File: config.mk
export PLATFORM = asap7
export DESIGN_NAME = sweep_accum
export DESIGN_NICKNAME = d
export VERILOG_FILES = /design/src/rtl/skolem_sweep_checker_accum.sv
export SDC_FILE = /design/constraint.sdc
export NUM_CORES = 1
export LEC_CHECK = 0
export BUFFER_PORTS_ARGS = -buffer_cell BUFx2_ASAP7_75t_R
export CAP_MARGIN = 15
export CORE_MARGIN = 1.5
export CORE_UTILIZATION = 46
export CORNER = WC
export DETAILED_ROUTE_END_ITERATION = 8
export PLACE_DENSITY_LB_ADDON = 0.08
export RECOVER_POWER = 100
export SETUP_SLACK_MARGIN = 30.0
export SYNTH_ARGS = -nofsm -noshare
export SYNTH_HDL_FRONTEND = slang
export SYNTH_SLANG_ARGS = --single-unit
File: constraint.sdc
# times in ps, capacitances in fF
create_clock -name clk -period 330 [get_ports clk]
set_input_delay 49.5 -clock clk [delete_from_list [all_inputs] [get_ports clk]]
set_output_delay 49.5 -clock clk [all_outputs]
set_load 1 [all_outputs]
File: src/rtl/skolem_sweep_checker_accum.sv
// rtl/skolem_sweep_checker_accum.sv - stage-1 sample register, saturating counters, first-cex capture
module sweep_accum #(
  parameter int NX = 4,
  parameter int CW = NX + 1
) (
  input  logic          clk,
  input  logic          rst_n,
  input  logic          clear,
  input  logic          sample_en,
  input  logic          x_fresh,
  input  logic [NX-1:0] x_vec,
  input  logic          formula_out,
  output logic          fail_seen,
  output logic          last_counted,
  output logic          cex_valid,
  output logic [NX-1:0] cex_x,
  output logic [CW-1:0] fail_count,
  output logic [CW-1:0] tested_count
);

  localparam logic [CW-1:0] CNT_MAX = CW'(1) << NX;

  logic          s1_vld;
  logic [NX-1:0] s1_x;
  logic          s1_out;

  always_ff @(posedge clk) begin
    if (!rst_n) begin
      s1_vld       <= 1'b0;
      s1_x         <= '0;
      s1_out       <= 1'b0;
      cex_valid    <= 1'b0;
      cex_x        <= '0;
      fail_count   <= '0;
      tested_count <= '0;
    end else if (clear) begin
      s1_vld       <= 1'b0;
      cex_valid    <= 1'b0;
      cex_x        <= '0;
      fail_count   <= '0;
      tested_count <= '0;
    end else begin
      // a held x_vec is re-sampled but never counted twice
      s1_vld <= sample_en && x_fresh;
      if (sample_en) begin
        s1_x   <= x_vec;
        s1_out <= formula_out;
      end
      if (s1_vld) begin
        if (tested_count != CNT_MAX) tested_count <= tested_count + CW'(1);
        if (!s1_out) begin
          if (fail_count != CNT_MAX) fail_count <= fail_count + CW'(1);
          if (!cex_valid) begin
            cex_valid <= 1'b1;
            cex_x     <= s1_x;
          end
        end
      end
    end
  end

  assign fail_seen    = s1_vld && !s1_out;
  assign last_counted = s1_vld && (s1_x == '1);

endmodule

# Word-level counts from Yosys, hierarchy flattened
# Index checks and enable logic that the tools add are counted.
# word_totals
word_cells	26
out_inout_bits	17
regBits	21
inputBits	10
# classes
n_reduce_logical	10
addsub	2
bitwise	4
n_eq_ne	3
# op_table
operator	count
5-bit by 1-bit adder with 5-bit output (second input constant)	2
5-bit inequality test (second input constant)	2
2-bit AND reduction	3
3-bit AND reduction	2
4-bit equality test (second input constant)	1
1-bit inverter	4
1-bit logical AND	3
2-bit OR reduction	1
1-bit logical NOT	1

# Longest topological paths before layout
# Gate-level depths: netlist of the first run.
# depth
ltp_word	2
depth_mapped	6
depth_no_buf	4

# Least setup slack after synthesis of the first run
# No wires, ideal clock.
# synth_path
path_type	reg-to-reg
from	register s1_vld
to	register cex_x[0]
stages_incl_launch_ff	7
path_buffers	2
setup_time_ps	7.9
slack_ps	27.5
required_time_ps	322.1
synth_period_minus_slack_ps	302.5
arrival_ps	294.6
cell_sequence	DFFHQNx1 -> INVx2 -> AND3x1 -> BUFx6f -> NAND2x1 -> OA211x2 -> BUFx6f
# synth_between
elab_chain_cells	1
# synth_lines
element	line	source
start: declaration	23	logic s1_vld;
start signal: assignment	44	s1_vld <= sample_en && x_fresh;
3-bit AND reduction (no line)	-	
end signal: assignment	33	cex_x <= '0;
end signal: assignment	39	cex_x <= '0;
end signal: assignment	55	cex_x <= s1_x;
end: declaration	16	output logic [NX-1:0] cex_x,
# No other way between the ends.
# A chain may end at the register's enable or synchronous reset.

# Worst setup path after layout of the first run
# layout_path
from	register s1_vld
to	output last_counted
# layout_between
elab_chain_cells	1
# layout_lines
element	line	source
1-bit logical AND	63	assign last_counted = s1_vld && (s1_x == '1);
end: declaration	14	output logic last_counted,
# No other way between the ends.

==> results of run 1 <==
per-layer routing:
layer | part of all wire (%) | vias up
M1 | - | 413
M2 | 38 | 496
M7 | 0 | -
M4 | 8.4 | 18
M6 | 0 | 0
M3 | 45 | 42
M5 | 7.1 | 0
sequential cells by signal (all words and copies together), names as in the netlist:
name and flops:
cex_valid 1, cex_x 4, fail_count 5, s1_out 1
s1_vld 1, s1_x 4, tested_count 5
final cells by class:
| cell class | instances | area, um^2 | area share, % |
|---|---|---|---|
| sequential | 21 | 6.12 | 35.2 |
| timing repair buffer | 46 | 3.50 | 20.1 |
| tap | 38 | 1.11 | 6.37 |
| multi-input combinational | 53 | 5.51 | 31.7 |
| clock buffer | 4 | 0.292 | 1.68 |
| inverter | 19 | 0.875 | 5.03 |
synth_stat cells (2+ instances only):
cell type	instances
OAI21x1	2
INVx1	17
DFFHQNx1	21
BUFx2	6
OR4x1	2
AOI21x1	2
AND2x2	2
OA211x2	10
NAND2x1	12
OR5x1	2
BUFx6f	5
AO21x1	3
AND3x1	8
OR3x1	2
worst max-delay path by stage:
stage                            to  depth (start not counted)
floorplan                  cex_x[0]                          6
finish                 last_counted                          3
detailed placement  tested_count[4]                          4
global placement    tested_count[4]                          4
global route           last_counted                          3
CTS                    last_counted                          3
what timing repair did:
| action | in CTS | in global routing |
|---|---|---|
| setup buffers | 13 | 1 |
| endpoints found under the hold margin | 1 | 1 |
| pin swaps | 9 | 3 |
| hold buffers | 1 | 1 |
| gates resized for setup | 10 | 9 |
| gates cloned | 0 | 0 |
| endpoints found under the setup margin | 5 | 16 |
critical path, cell delays in order (launching register included):
cell	delay (ps)
DFFHQNx1	91
OR5x2	91
INVx2	14
BUFx3	24
layout by cell type, fill, tap and decap left out, types with 2 or more instances in the layout:
master,n
BUFx2,44
DFFHQNx1,21
INVx1,17
NAND2x1,12
OA211x2,10
AND3x1,8
BUFx3,5
AO21x1,3
AND2x4,2
OR5x1,2
OR4x1,2
OR3x1,2
OAI21x1,2
AOI21x1,2
logic make-up (layout without fill, tap and decap cells):
| group | count (synthesis) | count (layout) | share of synthesized area (%) |
|---|---|---|---|
| xor+xnor | 2 | 2 | 2.45 |
| flops | 21 | 21 | 44.7 |
| compound gates | 18 | 18 | 14.6 |
| simple gates | 33 | 33 | 22.8 |
| buf+inv | 31 | 69 | 15.5 |
power groups by stage:
stage / clock, mW / sequential [mW] / combinational, mW
floorplan: 0 / 0.0642 / 0.00644
global placement: 0 / 0.0643 / 0.00737
detailed placement: 0 / 0.0643 / 0.00748
CTS: 0.0269 / 0.0611 / 0.00993
global route: 0.0290 / 0.0613 / 0.0103
finish: 0.0265 / 0.0611 / 0.00980
==> flow_metrics.py, run 1 <==
metrics = {
    "run_status": {
        "run_status": "finished with violations",
        "violations": "negative setup slack",
    },
    "timing": {
        "slew_headroom_pct": 64.1,
        "hold_ws_ps": 22.0,
        "maxSlewViolCount": 0,
        "period_share_pct": 102,
        "hold_viol": 0,
        "worst_slack_ps": -8.03,
        "fmax_mhz": 2960,
        "rsz0062_at_grt": "yes",
        "worstMarginPinSlew_ps": 115,
        "skew_ps": 5.85,
        "fin_tns_setup_ps": -8.16,
        "fin_crit_ps": 338,
        "setup_viol": 2,
    },
    "critical_path": {
        "worst_r2r_path_depth": 6,
        "cp.arrival_ps": 289,
        "reg2reg_to": "tested_count[4]",
        "critical_path_required_ps": 281,
        "crit_path_end_kind": "output pin",
        "critPathLaunch": "s1_vld",
        "path_class": "reg2out",
        "regToRegSetupSlack_ps": -0.1,
        "r2r-start": "s1_vld",
        "cp-start-kind": "flip-flop",
        "path_max_fanout": 2,
    },
    "power": {
        "powerDensity_nw_per_um2": 5600,
        "p_comb_share_pct": 10.1,
        "pwr-share-seq_pct": 62.7,
        "total_power_mw": 0.0975,
        "clkPwrFrac_pct": 27.2,
        "power.share.switching_pct": 22.6,
        "max-vdd-ir-drop_uv": 2520,
        "p_leak_nw": 244,
        "p_int_mw": 0.0752,
        "p_switching_mw": 0.0220,
    },
    "clocking": {
        "htreeDepth": 1,
        "clk_latency_ps": 68,
        "cts_tree": "done",
        "cts-buffers-inserted": 3,
        "path_clk_slew_ps": 53,
        "clock_path_buffers": 2,
        "clock_sinks": 21,
        "cts_root_buf": "BUFx2",
    },
    "routing": {
        "drt-initial-drc-count": 21,
        "wirelength_um": 238,
        "viasPerCell": 5.35,
        "route.detailed.drc": 0,
        "ant_nets": 0,
        "vias": 969,
        "wire_per_inst_um": 1.31,
        "wl_m4_um": 20,
        "first_pass_iters": 3,
        "m3_length_um": 108,
        "wl_m2_um": 91,
    },
    "synth": {
        "synthesis.nets": 115,
        "synth_seq_cells": 21,
        "seq_area_frac_synth_pct": 44.7,
        "ys.warnings.count": 1,
        "ys.flop_type": "DFFHQNx1",
        "ys_types": 25,
        "syn-cell-area_um2": 13.7,
        "async_reset_ff_share_pct": 0,
        "syn_avg_cell_area_um2": 0.131,
        "yosysTopAreaCell": "DFFHQNx1",
        "yosys-top-cells-area": "DFFHQNx1 (45%), OA211x2 (8.5%), NAND2x1 (7.7%)",
        "synth_cells": 105,
        "yosysTopAreaCellShare_pct": 44.7,
    },
    "place": {
        "post-dp-hpwl_um": 181,
        "dp_slack_ps": 29.1,
        "io_buffers": 26,
        "gp_congestion": 0.486,
        "dpl.cell_count": 161,
        "dpl_cell_area_um2": 15.7,
    },
    "floorplanning": {
        "die_area_um2": 71.5,
        "core_area_um2": 27.7,
        "start_util_pct": 49.5,
        "fp-row-count": 19,
        "chipHeight_um": 8.46,
        "io_pins": 27,
        "die_x_um": 8.46,
    },
    "hold_path": {
        "hold_path_end": "s1_x[0]",
        "hp-class": "in2reg",
        "hold_depth": 2,
        "worstHoldStart": "x_vec[0]",
    },
    "cells_and_area": {
        "fillers": 159,
        "drive_above_1_share_pct": 49.0,
        "stdcell_count": 181,
        "syn2layout_area_growth_pct": 27.0,
        "n_antenna_cell": 0,
        "final_core_util_pct": 62.8,
        "fin_nets": 154,
        "final_area_um2": 17.4,
    },
    "global_routing": {
        "grt_overflow": 0,
        "grt_util_m2_pct": 8.67,
        "grt_pass1_wl_um": 393,
        "grt_pass1_vias": 954,
        "gr-usage-m3_pct": 8.27,
        "use_m4_pct": 2.25,
        "grt_max_degree": 17,
        "track_usage_pct": 4.42,
        "grt.busiest_layer": "M2",
    },
    "flow_run": {
        "drv_cap": 0,
    },
}
No activity file was read; power rests on OpenSTA's default activity.
==> run 2, diff against run 1 <==
Settings changed: SETUP_SLACK_MARGIN 30.0 to not set.
Clock period 330 ps to 370 ps, I/O delays scaled along.
==> flow_metrics.py, run 2 (synthesis results as in run 1) <==
metrics = {
    "floorplanning": {
        "die_area_um2": 71.5,
        "fp-row-count": 19,
        "die_x_um": 8.46,
        "io_pins": 27,
        "start_util_pct": 49.5,
        "chipHeight_um": 8.46,
        "core_area_um2": 27.7,
    },
    "global_routing": {
        "grt_max_degree": 17,
        "grt_pass1_vias": 835,
        "track_usage_pct": 4.00,
        "grt_overflow": 0,
        "grt_pass1_wl_um": 363,
    },
    "routing": {
        "wire_per_inst_um": 1.31,
        "route.detailed.drc": 0,
        "first_pass_iters": 3,
        "drt-initial-drc-count": 6,
        "wirelength_um": 226,
        "viasPerCell": 5.28,
        "vias": 908,
        "ant_nets": 0,
    },
    "cells_and_area": {
        "n_antenna_cell": 0,
        "syn2layout_area_growth_pct": 21.7,
        "final_cell_mix": "BUFx2 (40), DFFHQNx1 (21), INVx1 (17), NAND2x1 (12), OA211x2 (10)",
        "stdcell_count": 172,
        "reg_top3": "fail_count: 5 flops, tested_count: 5 flops",
        "fillers": 158,
        "layout_commonest_cell": "BUFx2",
        "fin_nets": 145,
        "drive_above_1_share_pct": 45.5,
    },
    "critical_path": {
        "worst_r2r_path_depth": 5,
        "path_max_fanout": 3,
        "crit_path_end_kind": "output pin",
        "path_class": "reg2out",
        "cp.arrival_ps": 301,
        "r2r-start": "s1_vld",
        "critical_path_required_ps": 315,
        "reg2reg_to": "tested_count[4]",
        "cp-start-kind": "flip-flop",
        "regToRegSetupSlack_ps": 33,
    },
    "clocking": {
        "post_cts_resized": 0,
        "clock_sinks": 21,
        "htreeDepth": 1,
        "cts_tree": "done",
        "cts-buffers-inserted": 3,
        "clk_latency_ps": 70,
        "clock_path_buffers": 2,
        "cts_root_buf": "BUFx2",
        "path_clk_slew_ps": 58,
    },
    "place": {
        "post-dp-hpwl_um": 178,
        "gp_congestion": 0.479,
        "dp_slack_ps": 57.2,
        "io_buffers": 26,
        "dpl.cell_count": 158,
    },
    "timing": {
        "rsz0062_at_grt": "no",
        "period_share_pct": 96.4,
        "fmax_mhz": 2800,
        "hold_viol": 0,
        "hold_ws_ps": 24.4,
        "maxSlewViolCount": 0,
        "worst_slack_ps": 13.2,
        "skew_ps": 7.65,
        "slew_headroom_pct": 63.6,
        "fin_crit_ps": 357,
        "fin_tns_setup_ps": 0,
        "worstMarginPinSlew_ps": 117,
        "setup_viol": 0,
    },
    "power": {
        "p_leak_nw": 222,
        "max-vdd-ir-drop_uv": 2880,
        "total_power_mw": 0.0945,
        "powerDensity_nw_per_um2": 5670,
    },
    "hold_path": {
        "hold_path_end": "s1_x[2]",
        "worstHoldStart": "x_vec[2]",
        "hp-class": "in2reg",
        "hold_depth": 2,
    },
    "run_status": {
        "run_status": "completed",
    },
    "flow_run": {
        "drv_cap": 0,
    },
}
[run 2: layout make-up]
type                    count  area (um^2)  share of cell area (%)
inverters                  19        0.875                    5.24
flip-flops and latches     21         6.12                    36.7
clock buffers               4        0.423                    2.53
repair buffers             37         2.70                    16.2
multi-input cells          53         5.45                    32.7
well taps                  38         1.11                    6.64
[run 2: how the worst max path moves through the flow]
stage,startpoint,end,slack (ps)
2_1_floorplan,s1_vld,cex_x[0],68
3_3_place_gp,s1_vld,tested_count[4],58
3_5_place_dp,s1_vld,tested_count[4],57
4_1_cts,s1_x[3],last_counted,5
5_1_grt,s1_vld,last_counted,2
6_report,s1_vld,last_counted,13
[run 2: worst max-delay path, cell delays in order, from the launching register on]
cell	delay [ps]
DFFHQNx1	98
OR5x2	89
INVx1	16
BUFx2	28
[run 2: what timing repair did]
item                                    4_1_cts  5_1_grt
hold endpoints to repair                      1        1
endpoints found under the setup margin        1        1
hold buffers                                  1        1
setup buffers                                 2        6
[run 2: where the power goes]
part / internal (mW) / switching, mW
Sequential: 0.0539 / 0.000792
Combinational: 0.00448 / 0.00360
Clock: 0.0154 / 0.0161
Total: 0.0738 / 0.0205
[run 2: metal layers]
metal / part of all wire (%) / up-vias / routed length [um] / GRT usage, %
M7: 0 / - / 0 / 0
M6: 0 / 0 / 0 / 0
M5: 8.0 / 0 / 18 / 2.10
M4: 11 / 17 / 24 / 2.78
M3: 40 / 40 / 91 / 7.02
M2: 41 / 456 / 92 / 7.99
M1: - / 395 / - / -
[run 2: through the flow]
step / utilization [%] / instance area, um^2
floorplan: - / 13.7
detailed placement: 56.1 / 15.5
finish: 60.2 / 16.7
global route: 60.2 / 16.7
global placement: 56.1 / 15.5
CTS: 58.4 / 16.2
